**src/rtl/lin_collision_resolver.sv**
```systemverilog
// LIN event-triggered collision resolver: walks the collision table
// and issues one header request per associated frame ID.
module lin_collision_resolver #(
  parameter int CNT_W   = 4,
  parameter int TMO_CYC = 4096,
  parameter int TMO_W   = 13
) (
  input  logic             PCLK,
  input  logic             PRESETn,
  input  logic             et_valid,
  input  logic             et_collision,
  input  logic [31:0]      et_base,
  input  logic [CNT_W-1:0] et_cnt,
  input  logic             abort,
  output logic [31:0]      tbl_addr,
  input  logic [31:0]      tbl_data,
  output logic             hdr_req,
  output logic [5:0]       hdr_id,
  input  logic             hdr_ack,
  input  logic             frm_done,
  output logic             busy,
  output logic             res_done,
  output logic             res_err
);

  typedef enum logic [2:0] {
    S_IDLE,
    S_LOOKUP,
    S_REQ,
    S_WAIT,
    S_NEXT,
    S_DONE
  } state_t;

  localparam logic [TMO_W-1:0] TMO_LAST = TMO_W'(TMO_CYC - 1);

  state_t           state_q, state_d;
  logic [31:0]      base_q, base_d;
  logic [CNT_W-1:0] cnt_q, cnt_d;
  logic [CNT_W-1:0] idx_q, idx_d;
  logic [CNT_W-1:0] idx_inc;
  logic [TMO_W-1:0] tmo_q, tmo_d;
  logic [5:0]       id_q, id_d;
  logic             err_q, err_d;
  logic             ent_bad;
  logic             tmo_hit;

  assign idx_inc  = idx_q + CNT_W'(1);
  assign tbl_addr = base_q + 32'(idx_q);
  assign ent_bad  = (tbl_data[31:6] != '0) ||
                    (tbl_data[5:0] > 6'h3B);
  assign tmo_hit  = (tmo_q == TMO_LAST);

  assign hdr_req  = (state_q == S_REQ);
  assign hdr_id   = id_q;
  assign busy     = (state_q != S_IDLE);
  assign res_done = (state_q == S_DONE);
  assign res_err  = err_q;

  always_comb begin
    state_d = state_q;
    base_d  = base_q;
    cnt_d   = cnt_q;
    idx_d   = idx_q;
    tmo_d   = tmo_q;
    id_d    = id_q;
    err_d   = err_q;
    // Abort wins over all walk activity; DONE always drains to IDLE.
    if (abort && state_q != S_IDLE &&
        state_q != S_DONE) begin
      state_d = S_DONE;
    end else begin
      unique case (state_q)
        S_IDLE: begin
          if (!abort && et_valid && et_collision) begin
            if (et_cnt != '0) begin
              state_d = S_LOOKUP;
              base_d  = et_base;
              cnt_d   = et_cnt;
              idx_d   = '0;
              err_d   = 1'b0;
            end else begin
              state_d = S_DONE;
            end
          end
        end
        S_LOOKUP: begin
          id_d = tbl_data[5:0];
          if (ent_bad) begin
            err_d   = 1'b1;
            state_d = S_NEXT;
          end else begin
            state_d = S_REQ;
          end
        end
        S_REQ: begin
          if (hdr_ack) begin
            tmo_d   = '0;
            state_d = S_WAIT;
          end
        end
        S_WAIT: begin
          tmo_d = tmo_q + TMO_W'(1);
          if (frm_done) begin
            state_d = S_NEXT;
          end else if (tmo_hit) begin
            err_d   = 1'b1;
            state_d = S_NEXT;
          end
        end
        S_NEXT: begin
          idx_d   = idx_inc;
          state_d = (idx_inc == cnt_q) ? S_DONE
                                       : S_LOOKUP;
        end
        S_DONE: state_d = S_IDLE;
        default: state_d = S_IDLE;
      endcase
    end
  end

  always_ff @(posedge PCLK or negedge PRESETn) begin
    if (!PRESETn) begin
      state_q <= S_IDLE;
      base_q  <= '0;
      cnt_q   <= '0;
      idx_q   <= '0;
      tmo_q   <= '0;
      id_q    <= '0;
      err_q   <= 1'b0;
    end else begin
      state_q <= state_d;
      base_q  <= base_d;
      cnt_q   <= cnt_d;
      idx_q   <= idx_d;
      tmo_q   <= tmo_d;
      id_q    <= id_d;
      err_q   <= err_d;
    end
  end

endmodule

```
**config.mk**
```make
export PLATFORM = asap7
export DESIGN_NAME = lin_collision_resolver
export DESIGN_NICKNAME = d
export VERILOG_FILES = /design/src/rtl/lin_collision_resolver.sv
export SDC_FILE = /design/constraint.sdc
export NUM_CORES = 1
export LEC_CHECK = 0
export ABC_AREA = 1
export ABC_CLOCK_PERIOD_IN_PS = 290
export BUFFER_PORTS_ARGS = -buffer_cell BUFx2_ASAP7_75t_R
export CORE_AREA = 0.8 0.8 12.5 12.7
export CORNER = BC
export CTS_BUF_LIST = BUFx8_ASAP7_75t_R BUFx16f_ASAP7_75t_R
export CTS_CLUSTER_DIAMETER = 8
export DETAILED_ROUTE_END_ITERATION = 16
export DIE_AREA = 0 0 13.3 13.5
export PLACE_DENSITY_LB_ADDON = 0.25
export SLEW_MARGIN = 10
export SYNTH_ARGS = -nofsm -noshare
export SYNTH_HDL_FRONTEND = slang
export SYNTH_SLANG_ARGS = --single-unit
```
**constraint.sdc**
```tcl
# times in ps, capacitances in fF
create_clock -name PCLK -period 290 [get_ports PCLK]
set_clock_uncertainty 10 [all_clocks]
set_input_delay 29 -clock PCLK [delete_from_list [all_inputs] [get_ports PCLK]]
set_output_delay 29 -clock PCLK [all_outputs]
set_load 2 [all_outputs]
```
**asap7_excerpts/config.mk**
```make
# From asap7/config.mk (excerpt)
# A value set with ?= is a default, which the design's own settings replace.
export DONT_USE_CELLS          = *x1p*_ASAP7* *xp*_ASAP7*
export DONT_USE_CELLS          += SDF* ICG*
export PLACE_DENSITY ?= 0.60
export MIN_ROUTING_LAYER       ?= M2
export MIN_CLK_ROUTING_LAYER   ?= M4
export MAX_ROUTING_LAYER       ?= M7
```
**asap7_excerpts/tech.lef**
```lef
# From asap7/lef/asap7_tech_1x_201209.lef (excerpt)
LAYER M2
  TYPE ROUTING ;
  DIRECTION HORIZONTAL ;
  WIDTH 0.018 ;
  PITCH 0.045 0.036 ;
END M2
LAYER M3
  TYPE ROUTING ;
  DIRECTION VERTICAL ;
  PITCH 0.036 ;
  WIDTH 0.018 ;
END M3
LAYER M4
  TYPE ROUTING ;
  DIRECTION HORIZONTAL ;
  PITCH 0.048 ;
  WIDTH 0.024 ;
END M4
LAYER M5
  TYPE ROUTING ;
  DIRECTION VERTICAL ;
  PITCH 0.048 ;
  WIDTH 0.024 ;
END M5
LAYER M6
  TYPE ROUTING ;
  DIRECTION HORIZONTAL ;
  PITCH 0.064 ;
  WIDTH 0.032 ;
END M6
LAYER M7
  TYPE ROUTING ;
  DIRECTION VERTICAL ;
  PITCH 0.064 ;
  WIDTH 0.032 ;
  TYPE ROUTING ;
  DIRECTION VERTICAL ;
END M7
# From asap7/lef/asap7sc7p5t_28_R_1x_220121a.lef (excerpt)
SITE asap7sc7p5t
  CLASS CORE ;
  SIZE 0.054 BY 0.270 ;
END asap7sc7p5t
```
**asap7_excerpts/setRC.tcl**
```tcl
# From asap7/setRC.tcl (excerpt)
# Resistance in kohm and capacitance in fF, per um of wire. Final timing uses extracted values instead.
set_layer_rc -layer M2 -resistance 4.62311E-02 -capacitance 1.84542E-01
set_layer_rc -layer M3 -resistance 3.63251E-02 -capacitance 1.53955E-01
set_layer_rc -layer M4 -resistance 2.03083E-02 -capacitance 1.89434E-01
set_layer_rc -layer M5 -resistance 1.93005E-02 -capacitance 1.71593E-01
set_layer_rc -layer M6 -resistance 1.18619E-02 -capacitance 1.76146E-01
set_layer_rc -layer M7 -resistance 1.25311E-02 -capacitance 1.47030E-01
set_wire_rc -signal -resistance 3.23151E-02 -capacitance 1.73323E-01
set_wire_rc -clock -resistance 5.13971E-02 -capacitance 1.44549E-01
```
**asap7_excerpts/cells.lib**
```liberty
/* An excerpt, not the whole library; the values are those that the flow read. It holds, for a
   selection of cell families, the type with the most total area after synthesis of run 1. It also
   covers part of the worst setup path after synthesis of run 1. Delay tables are given for some
   arcs of that path, cut to the rows and columns near its slews and loads. Where several tables fit
   an arc's edges, the slowest sets its delay; tables that set no delay on this path are left out.
   Units and nominal conditions, the same in each file, are given once. Other cells, attributes and
   tables are omitted. */
/* asap7/lib/NLDM/asap7sc7p5t_AO_RVT_FF_nldm_211120.lib.gz */
library (asap7sc7p5t_AO_RVT_FF_nldm_211120) {
  delay_model : table_lookup;
  capacitive_load_unit (1,ff);
  leakage_power_unit : "1pW";
  time_unit : "1ps";
  voltage_unit : "1V";
  nom_temperature : 0;
  nom_voltage : 0.77;
  operating_conditions (PVT_0P77V_0C) {
    process : 1;
    temperature : 0;
    voltage : 0.77;
  }
  lu_table_template (delay_template_7x7_x1) {
    variable_1 : input_net_transition;
    variable_2 : total_output_net_capacitance;
  }
  cell (AO21x1_ASAP7_75t_R) {
    area : 0.08748;
    leakage_power () {
      value : 82.0151;
    }
    pin (Y) {
      direction : output;
      function : "(A1 * A2) + (B)";
      max_capacitance : 46.08;
    }
    pin (A1) {
      direction : input;
      capacitance : 0.620008;
    }
    pin (A2) {
      direction : input;
      capacitance : 0.634173;
    }
    pin (B) {
      direction : input;
      capacitance : 0.634463;
    }
  }
  cell (AOI21x1_ASAP7_75t_R) {
    area : 0.11664;
    pin (Y) {
      direction : output;
      function : "(!A1 * !B) + (!A2 * !B)";
      max_capacitance : 23.04;
      timing () {
        related_pin : "A2";
        timing_sense : negative_unate;
        timing_type : combinational;
        cell_fall (delay_template_7x7_x1) {
          index_1 ("5, 10, 20");
          index_2 ("5.76, 11.52");
          values ( \
            "16.2292, 27.7124", \
            "17.2284, 28.7081", \
            "19.2672, 30.7599" \
          );
        }
      }
    }
    pin (A1) {
      direction : input;
      capacitance : 1.23979;
    }
    pin (A2) {
      direction : input;
      capacitance : 1.08977;
    }
    pin (B) {
      direction : input;
      capacitance : 1.24162;
    }
  }
}
/* asap7/lib/NLDM/asap7sc7p5t_INVBUF_RVT_FF_nldm_220122.lib.gz */
library (asap7sc7p5t_INVBUF_RVT_FF_nldm_211120) {
  lu_table_template (delay_template_7x7_x1) {
    variable_1 : input_net_transition;
    variable_2 : total_output_net_capacitance;
  }
  cell (INVx1_ASAP7_75t_R) {
    area : 0.04374;
    pin (Y) {
      direction : output;
      function : "!A";
      max_capacitance : 46.08;
      timing () {
        related_pin : "A";
        timing_sense : negative_unate;
        timing_type : combinational;
        cell_fall (delay_template_7x7_x1) {
          index_1 ("20, 40, 80");
          index_2 ("1.44, 2.88, 5.76");
          values ( \
            "10.1602, 14.3589, 21.2492", \
            "13.0167, 18.6943, 27.2499", \
            "16.525, 24.021, 35.6269" \
          );
        }
      }
    }
    pin (A) {
      direction : input;
      capacitance : 0.683716;
    }
  }
}
/* asap7/lib/NLDM/asap7sc7p5t_SIMPLE_RVT_FF_nldm_211120.lib.gz */
library (asap7sc7p5t_SIMPLE_RVT_FF_nldm_250407) {
  lu_table_template (delay_template_7x7) {
    variable_1 : input_net_transition;
    variable_2 : total_output_net_capacitance;
  }
  cell (FAx1_ASAP7_75t_R) {
    area : 0.20412;
    pin (CON) {
      direction : output;
      function : "(!A * !B) + (!A * !CI) + (!B * !CI)";
      max_capacitance : 46.08;
      timing () {
        related_pin : "B";
        timing_sense : negative_unate;
        timing_type : combinational;
        when : "(!A * CI)";
        cell_rise (delay_template_7x7) {
          index_1 ("10, 20, 40, 80");
          index_2 ("0.72, 1.44, 2.88");
          values ( \
            "16.3148, 20.2073, 27.7432", \
            "19.2649, 23.1567, 30.7468", \
            "24.4961, 29.095, 36.9912", \
            "31.6941, 37.6216, 47.7828" \
          );
        }
      }
    }
    pin (SN) {
      direction : output;
      function : "(A * B * !CI) + (A * !B * CI) + (!A * B * CI) + (!A * !B * !CI)";
      max_capacitance : 46.08;
    }
    pin (A) {
      direction : input;
      capacitance : 2.04328;
    }
    pin (B) {
      direction : input;
      capacitance : 2.24198;
    }
    pin (CI) {
      direction : input;
      capacitance : 1.65129;
    }
  }
  cell (NAND2x1_ASAP7_75t_R) {
    area : 0.08748;
    cell_leakage_power : 73.0228;
    leakage_power () {
      value : 73.0228;
    }
    pin (Y) {
      direction : output;
      function : "(!A) + (!B)";
      max_capacitance : 46.08;
    }
    pin (A) {
      direction : input;
      capacitance : 1.07898;
    }
    pin (B) {
      direction : input;
      capacitance : 1.08055;
    }
  }
  cell (NOR2x1_ASAP7_75t_R) {
    area : 0.08748;
    cell_leakage_power : 45.8729;
    leakage_power () {
      value : 45.8729;
    }
    pin (Y) {
      direction : output;
      function : "(!A * !B)";
      max_capacitance : 46.08;
      timing () {
        related_pin : "B";
        timing_sense : negative_unate;
        timing_type : combinational;
        cell_fall (delay_template_7x7) {
          index_1 ("20, 40");
          index_2 ("1.44, 2.88, 5.76");
          values ( \
            "11.4265, 15.6103, 22.5113", \
            "14.5169, 20.0074, 28.5541" \
          );
        }
      }
    }
    pin (A) {
      direction : input;
      capacitance : 1.08944;
    }
    pin (B) {
      direction : input;
      capacitance : 1.10419;
    }
  }
  cell (XOR2x2_ASAP7_75t_R) {
    area : 0.16038;
    cell_leakage_power : 157.72;
    leakage_power () {
      value : 157.72;
    }
    pin (Y) {
      direction : output;
      function : "(A * !B) + (!A * B)";
      max_capacitance : 92.16;
      timing () {
        related_pin : "A";
        timing_sense : non_unate;
        timing_type : combinational;
        cell_rise (delay_template_7x7) {
          index_1 ("20, 40");
          index_2 ("1.44, 2.88");
          values ( \
            "27.5547, 30.1879", \
            "31.3886, 34.001" \
          );
        }
      }
    }
    pin (A) {
      direction : input;
      capacitance : 0.995826;
    }
    pin (B) {
      direction : input;
      capacitance : 1.08174;
    }
  }
}
/* asap7/lib/NLDM/asap7sc7p5t_SEQ_RVT_FF_nldm_220123.lib */
library (asap7sc7p5t_SEQ_RVT_FF_nldm_220123) {
  cell (DFFASRHQNx1_ASAP7_75t_R) {
    area : 0.37908;
    leakage_power () {
      value : 190.671;
    }
    pin (QN) {
      direction : output;
      function : "IQN";
      max_capacitance : 46.08;
    }
    pin (CLK) {
      direction : input;
      capacitance : 0.503152;
    }
    pin (D) {
      direction : input;
      capacitance : 0.623429;
    }
    pin (RESETN) {
      direction : input;
      capacitance : 0.802909;
    }
    pin (SETN) {
      direction : input;
      capacitance : 1.16446;
    }
    ff (IQN,IQNN) {
      clear : "!SETN";
      clocked_on : "CLK";
      next_state : "!D";
      preset : "!RESETN";
    }
  }
}
```
# [Use of the excerpt's cells after synthesis of run 1]
[synth_cells_by_type] lib_cell="DFFASRHQNx1" n=63 total_area_um2=23.882
[synth_cells_by_type] lib_cell="NOR2x1" n=99 total_area_um2=8.661
[synth_cells_by_type] lib_cell="AO21x1" n=55 total_area_um2=4.811
[synth_cells_by_type] lib_cell="NAND2x1" n=52 total_area_um2=4.549
[synth_cells_by_type] lib_cell="XOR2x2" n=27 total_area_um2=4.330
[synth_cells_by_type] lib_cell="INVx1" n=67 total_area_um2=2.931
[synth_cells_by_type] lib_cell="AOI21x1" n=23 total_area_um2=2.683
[synth_cells_by_type] lib_cell="FAx1" n=1 total_area_um2=0.204
[synth_cells_by_type] lib_cell="types not in the excerpt (26)" n=146 total_area_um2=15.163
[synth_cells_by_type] lib_cell="all cells" n=533 total_area_um2=67.214

# [Cell delays on the worst setup path before layout of run 1]
# OpenSTA, ideal clock, no wires.
[synth_launch] path_kind="register to output" launch_clk_at_ps=0.0
[synth_path_arcs] lib_cell="DFFASRHQNx1" pins="CLK->QN" edge_in_out="rise->rise" in_slew_ps=0.0 fanout=5 output_load_fF=4.98 arc_delay_ps=51.8 t_out_ps=51.8
[synth_path_arcs] lib_cell="INVx1" pins="A->Y" edge_in_out="rise->fall" in_slew_ps=39.4 fanout=2 output_load_fF=3.47 arc_delay_ps=20.3 t_out_ps=72.1
[synth_path_arcs] lib_cell="FAx1" pins="B->CON" edge_in_out="fall->rise" in_slew_ps=25.4 fanout=2 output_load_fF=2.03 arc_delay_ps=27.9 t_out_ps=100.0
[synth_path_arcs] lib_cell="INVx1" pins="A->Y" edge_in_out="rise->fall" in_slew_ps=40.2 fanout=2 output_load_fF=2.12 arc_delay_ps=15.7 t_out_ps=115.8
[synth_path_arcs] lib_cell="NAND2x1" pins="A->Y" edge_in_out="fall->rise" in_slew_ps=19.4 fanout=1 output_load_fF=1.09 arc_delay_ps=13.3 t_out_ps=129.1
[synth_path_arcs] lib_cell="AOI21x1" pins="A2->Y" edge_in_out="rise->fall" in_slew_ps=14.5 fanout=7 output_load_fF=7.69 arc_delay_ps=22.0 t_out_ps=151.1
[synth_path_arcs] lib_cell="NAND2x1" pins="B->Y" edge_in_out="fall->rise" in_slew_ps=39.7 fanout=4 output_load_fF=3.65 arc_delay_ps=25.1 t_out_ps=176.2
[synth_path_arcs] lib_cell="NOR2x1" pins="B->Y" edge_in_out="rise->fall" in_slew_ps=30.9 fanout=3 output_load_fF=3.51 arc_delay_ps=19.7 t_out_ps=196.0
[synth_path_arcs] lib_cell="XOR2x2" pins="A->Y" edge_in_out="fall->rise" in_slew_ps=24.1 fanout=1 output_load_fF=2.00 arc_delay_ps=29.4 t_out_ps=225.3
[synth_path_end] arrival_time_ps=225.3 t_required_ps=251.0 slack_ps=25.7

==> impl_metrics.xml, run 1 <==
<?xml version="1.0" encoding="UTF-8"?>
<metrics>
  <group name="floorplanning">
    <metric name="floorplan.initialDensity" unit="%">48.51</metric>
    <metric name="die_width" unit="um">13.30</metric>
    <metric name="placeableCoreArea" unit="um2">138.6</metric>
    <metric name="cell_rows" unit="">44</metric>
    <metric name="fp.dieArea" unit="um2">179.6</metric>
    <metric name="floorplan.die.height" unit="um">13.50</metric>
    <metric name="floorplan.io_pins" unit="">117</metric>
  </group>
  <group name="logic_synthesis">
    <metric name="yosysUniqueCellTypes" unit="">34</metric>
    <metric name="synth_seq_area_share" unit="%">35.53</metric>
    <metric name="synth-warning-count" unit="">1</metric>
    <metric name="synth.avg_cell_area" unit="um2">0.1261</metric>
    <metric name="syn-instance-count" unit="">533</metric>
    <metric name="ys_seq_elements" unit="">63</metric>
    <metric name="synthesis.area" unit="um2">67.21</metric>
  </group>
  <group name="outcome">
    <metric name="status" unit="">finished, violations left</metric>
    <metric name="failed_checks" unit="">setup timing</metric>
  </group>
  <group name="worst_setup_path">
    <metric name="timing.critical_path.slowest_cell_delay" unit="ps">44</metric>
    <metric name="worstPathArrival" unit="ps">253</metric>
    <metric name="worst_setup_path_start_kind" unit="">flop</metric>
    <metric name="cp_num_buf_inv" unit="">2</metric>
    <metric name="cp_cell_sequence" unit="">NOR2x1, FAx1, BUFx3, NOR3x1, AOI21x1, NOR2x1, AND2x2, XOR2x2, BUFx3</metric>
    <metric name="worst_path_max_delay_cell" unit="">DFFASRHQNx1_ASAP7_75t_R</metric>
    <metric name="criticalPathCategory" unit="">reg -&gt; out</metric>
    <metric name="family_of_cells_with_the_greatest_summed_delay_on_the_critical_path" unit="">simple AND/OR/NAND/NOR gates</metric>
    <metric name="critPathMaxFanout" unit="">5</metric>
    <metric name="critical_path_required" unit="ps">251</metric>
    <metric name="setup.worst_path.end_class" unit="">output pin</metric>
  </group>
  <group name="pwr">
    <metric name="post-layout-total-power" unit="W">0.002117</metric>
    <metric name="power.density" unit="nW/um2">24500</metric>
    <metric name="power.ir.vdd_worst" unit="V">0.005565</metric>
    <metric name="power.static_leakage" unit="nW">46.03</metric>
  </group>
  <group name="place">
    <metric name="dpl_cell_area" unit="um2">80.28</metric>
    <metric name="placedCellCount" unit="">793</metric>
    <metric name="routabilityCongestion" unit="">0.5698</metric>
    <metric name="dp.final_hpwl" unit="mm">1.132</metric>
    <metric name="port_buffers" unit="">116</metric>
  </group>
  <group name="sta">
    <metric name="relative_max_transition_margin" unit="%">29.84</metric>
    <metric name="fin_ws" unit="ps">-1.554</metric>
    <metric name="finalCriticalPeriod" unit="ps">291.6</metric>
    <metric name="fmax" unit="MHz">3430</metric>
    <metric name="finalCritPeriodShare" unit="%">100.5</metric>
    <metric name="hold_viol" unit="">0</metric>
    <metric name="rsz0062_at_grt" unit="">yes</metric>
    <metric name="timing.final.setup_violations" unit="">1</metric>
    <metric name="max_slew_violations" unit="">0</metric>
    <metric name="worst_slew_pin_slew" unit="ps">224.5</metric>
    <metric name="whs" unit="ps">1.121</metric>
  </group>
  <group name="clock_network">
    <metric name="cts-htree-levels" unit="">3</metric>
    <metric name="ctsRootBufferMaster" unit="">BUFx8_ASAP7_75t_R</metric>
    <metric name="cts_inserted_buffers" unit="">9</metric>
    <metric name="clock_tree_from_tritoncts" unit="">built</metric>
    <metric name="cts.path.max_buffers" unit="">2</metric>
    <metric name="cts.sinks" unit="">63</metric>
    <metric name="latest_clock_arrival_within_the_worst_skew_pair" unit="ps">40</metric>
    <metric name="clkSlewWorstSetupHoldPaths" unit="ps">11</metric>
  </group>
  <group name="route">
    <metric name="drt_pass1_iterations" unit="">3</metric>
    <metric name="drc_errors" unit="">0</metric>
    <metric name="via_per_inst" unit="">6.253</metric>
    <metric name="dr.first_iter.drc_count" unit="">57</metric>
    <metric name="drt.antenna.violating_nets" unit="">0</metric>
    <metric name="routed-via-count" unit="">5290</metric>
    <metric name="route.final.wire_length" unit="mm">1.450</metric>
    <metric name="avgRoutedWirePerCell" unit="um">1.714</metric>
  </group>
  <group name="final_layout">
    <metric name="layout-area-overhead-vs-synth" unit="%">28.52</metric>
    <metric name="final_area" unit="um2">86.39</metric>
    <metric name="final_cell_mix" unit="">BUFx2_ASAP7_75t_R (121), NOR2x1_ASAP7_75t_R (97), INVx1_ASAP7_75t_R (67)</metric>
    <metric name="final_layout_size_suffix_gt1_share" unit="%">33.11</metric>
    <metric name="fin_nets" unit="">831</metric>
    <metric name="final-instance-count-excl-fill" unit="">846</metric>
    <metric name="finish.utilization" unit="%">62.34</metric>
    <metric name="num_antenna_cells" unit="">0</metric>
    <metric name="layout.cells.most_common" unit="">BUFx2_ASAP7_75t_R</metric>
    <metric name="fillerInstances" unit="">779</metric>
  </group>
  <group name="global_route">
    <metric name="global_route.peak_usage_layer" unit="">M2</metric>
    <metric name="grt_use_m4" unit="%">3.128</metric>
    <metric name="globalRouteOverflowTotal" unit="">0</metric>
    <metric name="grt_pass1_wl" unit="mm">2.351</metric>
    <metric name="vias_in_the_first_global_route" unit="">5117</metric>
    <metric name="grt_util_m2" unit="%">22.32</metric>
    <metric name="grt_max_degree" unit="">64</metric>
    <metric name="grt_util_all_layers" unit="%">10.25</metric>
    <metric name="m3_global_route_usage" unit="%">21.13</metric>
  </group>
  <group name="job">
    <metric name="number_of_maximum_capacitance_constraint_violations" unit="">0</metric>
  </group>
  <group name="worst_hold_path">
    <metric name="timing.hold.worst.class" unit="">in -&gt; reg</metric>
  </group>
</metrics>
[registers in the layout, indices dropped and copies added, names as in the netlist]
register  cells
base_q       32
idx_q         4
state_q       3
res_err       1
tmo_q        13
cnt_q         4
hdr_id        6
[worst paths after layout]
| kind | slack (ps) | endpoint | cells past startpoint | startpoint |
|---|---|---|---|---|
| max | -2 | tbl_addr[23] | 9 | idx_q[0] |
| max reg2reg | 49 | tmo_q[2] | 9 | state_q[1] |
| max in group asynchronous | 202 | cnt_q[3] | 1 | PRESETn |
| min reg2reg | 28 | tmo_q[10] | 1 | tmo_q[10] |
| min | 1 | base_q[27] | 3 | et_base[27] |
| min in group asynchronous | 17 | base_q[16] | 1 | PRESETn |
[cell families after synthesis]
| family | synth area share, % |
|---|---|
| flip-flops | 35.53 |
| buffers and inverters | 6.746 |
| AO/OA/AOI/OAI | 15.08 |
| adder cells (fa/ha/maj) | 0.3037 |
| AND/OR/NAND/NOR | 35.60 |
| other | 0.06508 |
| XOR/XNOR | 6.681 |
[cell usage after synthesis]
| cell type | number | area [um2] |
|---|---|---|
| NOR2x1_ASAP7_75t_R | 99 | 8.661 |
| INVx1_ASAP7_75t_R | 67 | 2.931 |
| DFFASRHQNx1_ASAP7_75t_R | 63 | 23.88 |
| AO21x1_ASAP7_75t_R | 55 | 4.811 |
| NAND2x1_ASAP7_75t_R | 52 | 4.549 |
| AND3x1_ASAP7_75t_R | 44 | 3.849 |
| XOR2x2_ASAP7_75t_R | 27 | 4.330 |
| AOI21x1_ASAP7_75t_R | 23 | 2.683 |
| AND2x2_ASAP7_75t_R | 20 | 1.750 |
| OR4x1_ASAP7_75t_R | 16 | 1.633 |
| OAI21x1_ASAP7_75t_R | 15 | 1.750 |
| NAND3x1_ASAP7_75t_R | 8 | 1.283 |
| BUFx2_ASAP7_75t_R | 6 | 0.4374 |
| OA21x2_ASAP7_75t_R | 6 | 0.6124 |
| BUFx6f_ASAP7_75t_R | 4 | 0.5832 |
| NOR2x2_ASAP7_75t_R | 4 | 0.5832 |
| NOR3x1_ASAP7_75t_R | 3 | 0.4811 |
| AND4x1_ASAP7_75t_R | 2 | 0.2041 |
| BUFx3_ASAP7_75t_R | 2 | 0.1750 |
| INVx2_ASAP7_75t_R | 2 | 0.1166 |
| NAND2x2_ASAP7_75t_R | 2 | 0.2916 |
| AND2x4_ASAP7_75t_R | 1 | 0.1458 |
| AND3x4_ASAP7_75t_R | 1 | 0.2041 |
| AO22x1_ASAP7_75t_R | 1 | 0.1312 |
| AOI22x1_ASAP7_75t_R | 1 | 0.1458 |
| FAx1_ASAP7_75t_R | 1 | 0.2041 |
| INVx3_ASAP7_75t_R | 1 | 0.07290 |
| INVx5_ASAP7_75t_R | 1 | 0.1021 |
| INVx6_ASAP7_75t_R | 1 | 0.1166 |
| OR2x2_ASAP7_75t_R | 1 | 0.08748 |
| OR2x4_ASAP7_75t_R | 1 | 0.1166 |
| OR3x1_ASAP7_75t_R | 1 | 0.08748 |
| TIEHIx1_ASAP7_75t_R | 1 | 0.04374 |
| XNOR2x2_ASAP7_75t_R | 1 | 0.1604 |
[stage by stage]
stage / setup TNS (ps) / setup WS (ps)
floorplan: 0 / 25.68
global placement: 0 / 26.35
detailed placement: 0 / 22.07
CTS: -50.90 / -6.502
global route: -107.0 / -9.903
finish: -1.554 / -1.554
[area by class of cell]
class	instances	area, um2	area share, %
Clock buffer	11	1.925	2.228
Clock inverter	3	0.1458	0.1688
Inverter	72	3.368	3.899
Multi-Input combinational cell	385	39.31	45.50
Sequential cell	63	23.88	27.65
Tap cell	88	2.566	2.970
Tie cell	63	2.756	3.190
Timing Repair Buffer	161	12.44	14.40
[repair_timing]
item	in CTS	in global routing
cloned	0	0
pin swaps	9	13
setup buffers	8	7
endpoints found under the hold margin	24	0
gates resized for setup	14	17
hold buffers	24	0
endpoints found under the setup margin	17	23
[power breakdown]
group	switching (W)	leakage, nW	internal [W]
logic	0.000584	37.3	0.000562
registers	0.000171	7.01	0.000506
clock network	0.000120	1.74	0.000173
total	0.000875	46.0	0.00124
[metal layers]
layer  share of wire, %  up-vias  wire [um]
M7                    0        -          0
M1                    -     2088          -
M6                    0        0          0
M2                   38     2833        549
M3                   49      309        711
M4                  9.5       60        138
M5                  3.5        0         51
[worst register-to-register path, delay by kind of cell, from the launching register on]
kind	cells	stage delay, ps
AND/OR/NAND/NOR	6	112
flip-flops	1	57
buffers and inverters	2	31
AO/OA/AOI/OAI	1	17
No activity file was read; power rests on OpenSTA's default activity.
==> run 2, diff against run 1 <==
CELL_PAD_IN_SITES_DETAIL_PLACEMENT = 0   (was default)
CELL_PAD_IN_SITES_GLOBAL_PLACEMENT = 2   (was default)
CORE_AREA = 0.8 0.8 14.8 15   (was 0.8 0.8 12.5 12.7)
DIE_AREA = 0 0 15.6 15.8   (was 0 0 13.3 13.5)
==> impl_metrics.xml, run 2 (same netlist as run 1, synthesis figures left out) <==
<?xml version="1.0" encoding="UTF-8"?>
<metrics>
  <group name="outcome">
    <metric name="status" unit="">finished, violations left</metric>
    <metric name="failed_checks" unit="">setup timing</metric>
  </group>
  <group name="route">
    <metric name="wl_m2" unit="um">637</metric>
    <metric name="routed-via-count" unit="">5299</metric>
    <metric name="route.final.wire_length" unit="mm">1.549</metric>
    <metric name="avgRoutedWirePerCell" unit="um">1.776</metric>
    <metric name="drt.antenna.violating_nets" unit="">0</metric>
    <metric name="drt_pass1_iterations" unit="">3</metric>
    <metric name="dr.first_iter.drc_count" unit="">74</metric>
    <metric name="detailroute.wirelength.m4" unit="um">104</metric>
    <metric name="drc_errors" unit="">0</metric>
    <metric name="routed.top_layer" unit="">M5</metric>
    <metric name="via_per_inst" unit="">6.077</metric>
    <metric name="m3WireLength" unit="um">747</metric>
  </group>
  <group name="floorplanning">
    <metric name="placeableCoreArea" unit="um2">196.4</metric>
    <metric name="fp.dieArea" unit="um2">246.5</metric>
    <metric name="floorplan.die.height" unit="um">15.80</metric>
    <metric name="die_width" unit="um">15.60</metric>
    <metric name="floorplan.initialDensity" unit="%">34.23</metric>
    <metric name="cell_rows" unit="">52</metric>
    <metric name="floorplan.io_pins" unit="">117</metric>
  </group>
  <group name="final_layout">
    <metric name="largest_reg_flops" unit="">32</metric>
    <metric name="final_layout_size_suffix_gt1_share" unit="%">33.85</metric>
    <metric name="layout-area-overhead-vs-synth" unit="%">30.09</metric>
    <metric name="final_cell_mix" unit="">BUFx2_ASAP7_75t_R (125), NOR2x1_ASAP7_75t_R (97), INVx1_ASAP7_75t_R (68)</metric>
    <metric name="layout.cells.most_common" unit="">BUFx2_ASAP7_75t_R</metric>
    <metric name="top_register" unit="">base_q</metric>
    <metric name="finish.utilization" unit="%">44.53</metric>
    <metric name="num_antenna_cells" unit="">0</metric>
    <metric name="fin_nets" unit="">839</metric>
    <metric name="final-instance-count-excl-fill" unit="">872</metric>
  </group>
  <group name="sta">
    <metric name="hold_viol" unit="">0</metric>
    <metric name="relative_max_transition_margin" unit="%">63.70</metric>
    <metric name="timing.final.setup_violations" unit="">10</metric>
    <metric name="rsz0062_at_grt" unit="">yes</metric>
    <metric name="worst_slew_pin_slew" unit="ps">116.2</metric>
    <metric name="finalCriticalPeriod" unit="ps">295.7</metric>
    <metric name="finalCritPeriodShare" unit="%">102.0</metric>
    <metric name="max_slew_violations" unit="">0</metric>
    <metric name="fin_ws" unit="ps">-5.667</metric>
    <metric name="fmax" unit="MHz">3382</metric>
  </group>
  <group name="place">
    <metric name="placedCellCount" unit="">810</metric>
    <metric name="port_buffers" unit="">116</metric>
    <metric name="dp.final_hpwl" unit="mm">1.192</metric>
    <metric name="dpl_worst_slack" unit="ps">11.23</metric>
    <metric name="routabilityCongestion" unit="">0.5599</metric>
  </group>
  <group name="worst_setup_path">
    <metric name="setup.worst_path.end_class" unit="">output pin</metric>
    <metric name="worst_path_max_delay_cell" unit="">DFFASRHQNx1_ASAP7_75t_R</metric>
    <metric name="r2r-start" unit="">state_q[2]</metric>
    <metric name="timing.critical_path.slowest_cell_delay" unit="ps">45</metric>
    <metric name="cp_cell_sequence" unit="">NOR2x1, FAx1, BUFx3, NOR3x1, AOI21x1, NOR3x1, BUFx3, AOI21x1, BUFx3</metric>
    <metric name="path_common_cell" unit="">BUFx3_ASAP7_75t_R</metric>
    <metric name="worst_r2r_endpoint" unit="">tmo_q[4]</metric>
    <metric name="worst_setup_path_start_kind" unit="">flop</metric>
    <metric name="criticalPathCategory" unit="">reg -&gt; out</metric>
    <metric name="critical_path_required" unit="ps">251</metric>
    <metric name="r2r_setup_slk" unit="ps">50</metric>
    <metric name="worst_r2r_path_depth" unit="">8</metric>
    <metric name="worstPathArrival" unit="ps">257</metric>
    <metric name="critPathMaxFanout" unit="">5</metric>
  </group>
  <group name="clock_network">
    <metric name="cts-htree-levels" unit="">3</metric>
    <metric name="clkSlewWorstSetupHoldPaths" unit="ps">12</metric>
    <metric name="cts_inserted_buffers" unit="">9</metric>
    <metric name="cts.sinks" unit="">63</metric>
    <metric name="cts.path.max_buffers" unit="">2</metric>
    <metric name="ctsRootBufferMaster" unit="">BUFx8_ASAP7_75t_R</metric>
    <metric name="clock_tree_from_tritoncts" unit="">built</metric>
    <metric name="latest_clock_arrival_within_the_worst_skew_pair" unit="ps">41</metric>
  </group>
  <group name="global_route">
    <metric name="grt_max_degree" unit="">64</metric>
    <metric name="globalRouteOverflowTotal" unit="">0</metric>
    <metric name="grt_pass1_wl" unit="mm">2.473</metric>
    <metric name="grt_util_all_layers" unit="%">7.852</metric>
    <metric name="vias_in_the_first_global_route" unit="">5302</metric>
  </group>
  <group name="worst_hold_path">
    <metric name="worstHoldStart" unit="">et_base[26]</metric>
    <metric name="timing.hold.worst.class" unit="">in -&gt; reg</metric>
    <metric name="worst_hold_path.endpoint" unit="">base_q[26]</metric>
    <metric name="holdPathStages" unit="">3</metric>
  </group>
  <group name="pwr">
    <metric name="post-layout-total-power" unit="W">0.002127</metric>
    <metric name="power.ir.vdd_worst" unit="V">0.005247</metric>
    <metric name="power.static_leakage" unit="nW">46.16</metric>
    <metric name="power.density" unit="nW/um2">24320</metric>
  </group>
  <group name="job">
    <metric name="number_of_maximum_capacitance_constraint_violations" unit="">0</metric>
  </group>
</metrics>
==> run 2: repair_timing <==
action	CTS	global route
gates resized for setup	15	14
setup endpoints to repair	20	23
hold endpoints to repair	44	4
setup buffers	11	6
hold buffers	26	4
pin swaps	9	19
==> run 2: worst max-delay path, delay by kind of cell (launching register included) <==
kind                       cells  cell delay [ps]
and+or+nand+nor                3               56
buffers and inverters          3               54
DFF                            1               45
AOI/OAI and AO/OA              2               34
adders and majority gates      1               22
==> run 2: area by class of cell <==
class / instances / area, um2
clock inverter: 6 / 0.3353
inverter: 72 / 3.353
timing repair buffer: 169 / 13.02
sequential: 63 / 23.88
fill: 1125 / 108.9
tie: 63 / 2.756
multi-input combinational: 385 / 39.31
clock buffer: 10 / 1.750
tap: 104 / 3.033
==> run 2: stage by stage <==
| stage | hold WS (ps) | TNS, ps | area [um2] |
|---|---|---|---|
| detailed placement | 28.69 | 0 | 80.89 |
| global placement | 27.77 | 0 | 80.89 |
| finish | 1.760 | -26.91 | 87.44 |
| floorplan | 2.097 | 0 | 69.93 |
| CTS | 0.02770 | -63.80 | 86.33 |
| global route | 0.09715 | -220.0 | 87.44 |
==> run 2: how the worst max path moves through the flow <==
stage / startpoint / end
finish: base_q[0] / tbl_addr[28]
global route: base_q[0] / tbl_addr[28]
CTS: base_q[0] / tbl_addr[14]
detailed placement: base_q[0] / tbl_addr[14]
global placement: base_q[0] / tbl_addr[14]
floorplan: idx_q[1] / tbl_addr[14]
==> run 2: metal layers <==
metal	up-vias	track usage, %
M6	0	0
M3	219	16.07
M1	2106	-
M4	74	2.618
M7	-	0
M2	2900	17.38
M5	0	2.262
==> run 2: where the power goes <==
part           internal, W  switching (W)  total [W]
Combinational     0.000571       0.000587    0.00116
Sequential        0.000506       0.000170   0.000676
Clock             0.000162       0.000131   0.000293
==> run 3, diff against run 2 <==
ABC_AREA = default   (was 1)
CORE_AREA = 0.8 0.8 13.7 13.9   (was 0.8 0.8 14.8 15)
CTS_BUF_LIST = BUFx4_ASAP7_75t_R BUFx8_ASAP7_75t_R BUFx16f_ASAP7_75t_R   (was BUFx8_ASAP7_75t_R BUFx16f_ASAP7_75t_R)
DIE_AREA = 0 0 14.5 14.7   (was 0 0 15.6 15.8)
==> impl_metrics.xml, run 3 <==
<?xml version="1.0" encoding="UTF-8"?>
<metrics>
  <group name="sta">
    <metric name="relative_max_transition_margin" unit="%">56.18</metric>
    <metric name="timing.final.setup_violations" unit="">24</metric>
    <metric name="fmax" unit="MHz">3129</metric>
    <metric name="hold_viol" unit="">0</metric>
    <metric name="max_slew_violations" unit="">0</metric>
    <metric name="fin_ws" unit="ps">-29.63</metric>
    <metric name="worst_slew_pin_slew" unit="ps">140.2</metric>
    <metric name="rsz0062_at_grt" unit="">yes</metric>
    <metric name="finalCritPeriodShare" unit="%">110.2</metric>
    <metric name="finalCriticalPeriod" unit="ps">319.6</metric>
  </group>
  <group name="clock_network">
    <metric name="clkSlewWorstSetupHoldPaths" unit="ps">17</metric>
    <metric name="cts_inserted_buffers" unit="">9</metric>
    <metric name="cts-htree-levels" unit="">3</metric>
    <metric name="latest_clock_arrival_within_the_worst_skew_pair" unit="ps">46</metric>
    <metric name="clock_tree_from_tritoncts" unit="">built</metric>
    <metric name="cts.path.max_buffers" unit="">2</metric>
    <metric name="ctsRootBufferMaster" unit="">BUFx4_ASAP7_75t_R</metric>
    <metric name="cts.sinks" unit="">63</metric>
  </group>
  <group name="final_layout">
    <metric name="largest_reg_flops" unit="">32</metric>
    <metric name="num_antenna_cells" unit="">0</metric>
    <metric name="fin_nets" unit="">769</metric>
    <metric name="layout-area-overhead-vs-synth" unit="%">44.07</metric>
    <metric name="layout.cells.most_common" unit="">BUFx2_ASAP7_75t_R</metric>
    <metric name="top_register" unit="">base_q</metric>
    <metric name="final_layout_size_suffix_gt1_share" unit="%">49.78</metric>
    <metric name="fillerInstances" unit="">917</metric>
    <metric name="final-instance-count-excl-fill" unit="">793</metric>
    <metric name="final_cell_mix" unit="">BUFx2_ASAP7_75t_R (174), DFFASRHQNx1_ASAP7_75t_R (63), TIEHIx1_ASAP7_75t_R (63)</metric>
  </group>
  <group name="global_route">
    <metric name="grt_util_all_layers" unit="%">7.839</metric>
    <metric name="grt_pass1_wl" unit="mm">2.184</metric>
    <metric name="vias_in_the_first_global_route" unit="">4825</metric>
    <metric name="grt_max_degree" unit="">53</metric>
    <metric name="globalRouteOverflowTotal" unit="">0</metric>
  </group>
  <group name="logic_synthesis">
    <metric name="ys_seq_elements" unit="">63</metric>
    <metric name="synth_flop_cell" unit="">DFFASRHQNx1_ASAP7_75t_R</metric>
    <metric name="synth_area_leaders" unit="">DFFASRHQNx1_ASAP7_75t_R (42%), NOR2x1_ASAP7_75t_R (6.8%), AO21x1_ASAP7_75t_R (6.5%), XOR2x2_ASAP7_75t_R (5.4%), OR4x1_ASAP7_75t_R (4.7%)</metric>
    <metric name="yosysUniqueCellTypes" unit="">34</metric>
    <metric name="synthTopCellsByCount" unit="">DFFASRHQNx1_ASAP7_75t_R (63), NOR2x1_ASAP7_75t_R (44), AO21x1_ASAP7_75t_R (42), OR4x1_ASAP7_75t_R (26), INVx1_ASAP7_75t_R (25)</metric>
    <metric name="synth-warning-count" unit="">1</metric>
    <metric name="syn-instance-count" unit="">395</metric>
    <metric name="synth_top_cell_by_area" unit="">DFFASRHQNx1_ASAP7_75t_R</metric>
    <metric name="async_flop_share" unit="%">100.0</metric>
    <metric name="synth.avg_cell_area" unit="um2">0.1435</metric>
    <metric name="synthesis.area" unit="um2">56.67</metric>
    <metric name="synth_seq_area_share" unit="%">42.14</metric>
    <metric name="synthMostInstantiatedCell" unit="">DFFASRHQNx1_ASAP7_75t_R</metric>
    <metric name="synth_largest_type_area_fraction" unit="%">42.14</metric>
  </group>
  <group name="pwr">
    <metric name="power.ir.vdd_worst" unit="V">0.004496</metric>
    <metric name="power.density" unit="nW/um2">23980</metric>
    <metric name="power.static_leakage" unit="nW">45.68</metric>
  </group>
  <group name="worst_setup_path">
    <metric name="worst_setup_path_start_kind" unit="">flop</metric>
    <metric name="cp_cell_sequence" unit="">NOR2x1, FAx1, OA22x2, AO221x1, OR4x1, BUFx3, OR3x1, AND2x2, BUFx3</metric>
    <metric name="critPathMaxFanout" unit="">3</metric>
    <metric name="timing.critical_path.slowest_cell_delay" unit="ps">46</metric>
    <metric name="r2r-start" unit="">tmo_q[0]</metric>
    <metric name="worstPathArrival" unit="ps">281</metric>
    <metric name="critical_path_depth" unit="">9</metric>
    <metric name="family_of_cells_with_the_greatest_summed_delay_on_the_critical_path" unit="">simple AND/OR/NAND/NOR gates</metric>
    <metric name="worstSetupEndpoint" unit="">tbl_addr[15]</metric>
    <metric name="setup.worst_path.end_class" unit="">output pin</metric>
    <metric name="path_common_cell" unit="">BUFx3_ASAP7_75t_R</metric>
    <metric name="worst_path_max_delay_cell" unit="">DFFASRHQNx1_ASAP7_75t_R</metric>
    <metric name="worst_r2r_endpoint" unit="">tmo_q[11]</metric>
    <metric name="critical_path_required" unit="ps">251</metric>
    <metric name="worst_r2r_path_depth" unit="">5</metric>
    <metric name="timing.critical_path.from" unit="">base_q[0]</metric>
    <metric name="r2r_setup_slk" unit="ps">54</metric>
    <metric name="criticalPathCategory" unit="">reg -&gt; out</metric>
    <metric name="cp_num_buf_inv" unit="">2</metric>
  </group>
  <group name="route">
    <metric name="drt_pass1_iterations" unit="">3</metric>
    <metric name="routed-via-count" unit="">4841</metric>
    <metric name="via_per_inst" unit="">6.105</metric>
    <metric name="avgRoutedWirePerCell" unit="um">1.670</metric>
    <metric name="route.final.wire_length" unit="mm">1.324</metric>
    <metric name="drc_errors" unit="">0</metric>
    <metric name="drt.antenna.violating_nets" unit="">0</metric>
    <metric name="dr.first_iter.drc_count" unit="">91</metric>
  </group>
  <group name="outcome">
    <metric name="failed_checks" unit="">setup timing</metric>
    <metric name="status" unit="">finished, violations left</metric>
  </group>
  <group name="floorplanning">
    <metric name="floorplan.io_pins" unit="">117</metric>
    <metric name="floorplan.initialDensity" unit="%">34.02</metric>
    <metric name="cell_rows" unit="">48</metric>
    <metric name="die_width" unit="um">14.50</metric>
    <metric name="fp.dieArea" unit="um2">213.2</metric>
    <metric name="placeableCoreArea" unit="um2">166.6</metric>
    <metric name="floorplan.die.height" unit="um">14.70</metric>
  </group>
  <group name="place">
    <metric name="dp.final_hpwl" unit="um">978.3</metric>
    <metric name="port_buffers" unit="">116</metric>
    <metric name="routabilityCongestion" unit="">0.5617</metric>
    <metric name="dpl_worst_slack" unit="ps">13.02</metric>
    <metric name="placedCellCount" unit="">667</metric>
  </group>
  <group name="job">
    <metric name="number_of_maximum_capacitance_constraint_violations" unit="">0</metric>
  </group>
  <group name="worst_hold_path">
    <metric name="timing.hold.worst.class" unit="">in -&gt; reg</metric>
  </group>
</metrics>
run 3: area by class of cell:
cell class | count | area, um2 | area share [%]
Clock inverter | 4 | 0.2624 | 0.3214
Clock buffer | 11 | 1.196 | 1.464
Tie cell | 63 | 2.756 | 3.375
Multi-Input combinational cell | 286 | 30.14 | 36.91
Tap cell | 96 | 2.799 | 3.429
Timing Repair Buffer | 245 | 19.48 | 23.86
Inverter | 25 | 1.137 | 1.393
Sequential cell | 63 | 23.88 | 29.25
run 3: cell families after synthesis:
group	Yosys count	synth area share (%)
simple gates	157	25.57
compound gates	95	17.65
flops	63	42.14
buf+inv	45	5.017
xor+xnor	30	8.490
fa+ha+maj	4	1.055
other cells	1	0.07718
run 3: how the worst min path moves through the flow:
stage	startpoint	end	slack, ps	cells after the start
floorplan	PRESETn	base_q[0]	2	0
global placement	tmo_q[12]	tmo_q[12]	29	1
detailed placement	tmo_q[12]	tmo_q[12]	30	1
CTS	et_base[12]	base_q[12]	5	4
global route	et_base[10]	base_q[10]	4	4
finish	et_base[10]	base_q[10]	7	4
run 3: per-stage QoR:
stage	util, %	power (W)	cell area [um2]	TNS, ps	hold slack, ps
6_report	49.02	0.001958	81.65	-361.7	7.143
4_1_cts	48.38	0.001932	80.58	-441.0	5.030
3_3_place_gp	42.43	0.001623	70.67	0	28.92
3_5_place_dp	42.43	0.001627	70.67	0	29.95
5_1_grt	49.02	0.002035	81.65	-714.6	4.368
2_1_floorplan	-	0.001366	59.41	0	2.097
run 3: layer usage:
layer / vias to the layer above / global-route usage (%) / wire length [um] / part of all wire [%]
M7: - / 0 / 0 / 0
M4: 63 / 2.429 / 97 / 7.3
M1: 1905 / - / - / -
M2: 2625 / 17.19 / 528 / 40
M6: 0 / 0 / 0 / 0
M5: 0 / 2.816 / 49 / 3.7
M3: 248 / 15.88 / 648 / 49
run 3: tightest hold or removal path, cell delays in order:
cell and delay [ps]:
BUFx2_ASAP7_75t_R 10, BUFx2_ASAP7_75t_R 12, BUFx2_ASAP7_75t_R 12, AO21x1_ASAP7_75t_R 14
run 3: report_power, final:
| group | internal (W) | switching, W |
|---|---|---|
| combinational | 0.000642 | 0.000444 |
| sequential | 0.000496 | 0.000153 |
| clock | 0.000103 | 0.000120 |
| total | 0.00124 | 0.000716 |
run 3: repair_timing:
item                                   4_1_cts  5_1_grt
hold buffers                                84        0
gates resized for setup                     36        4
pin swaps                                   23       14
setup buffers                               16       11
endpoints found under the hold margin       45        0
setup endpoints to repair                   23       27
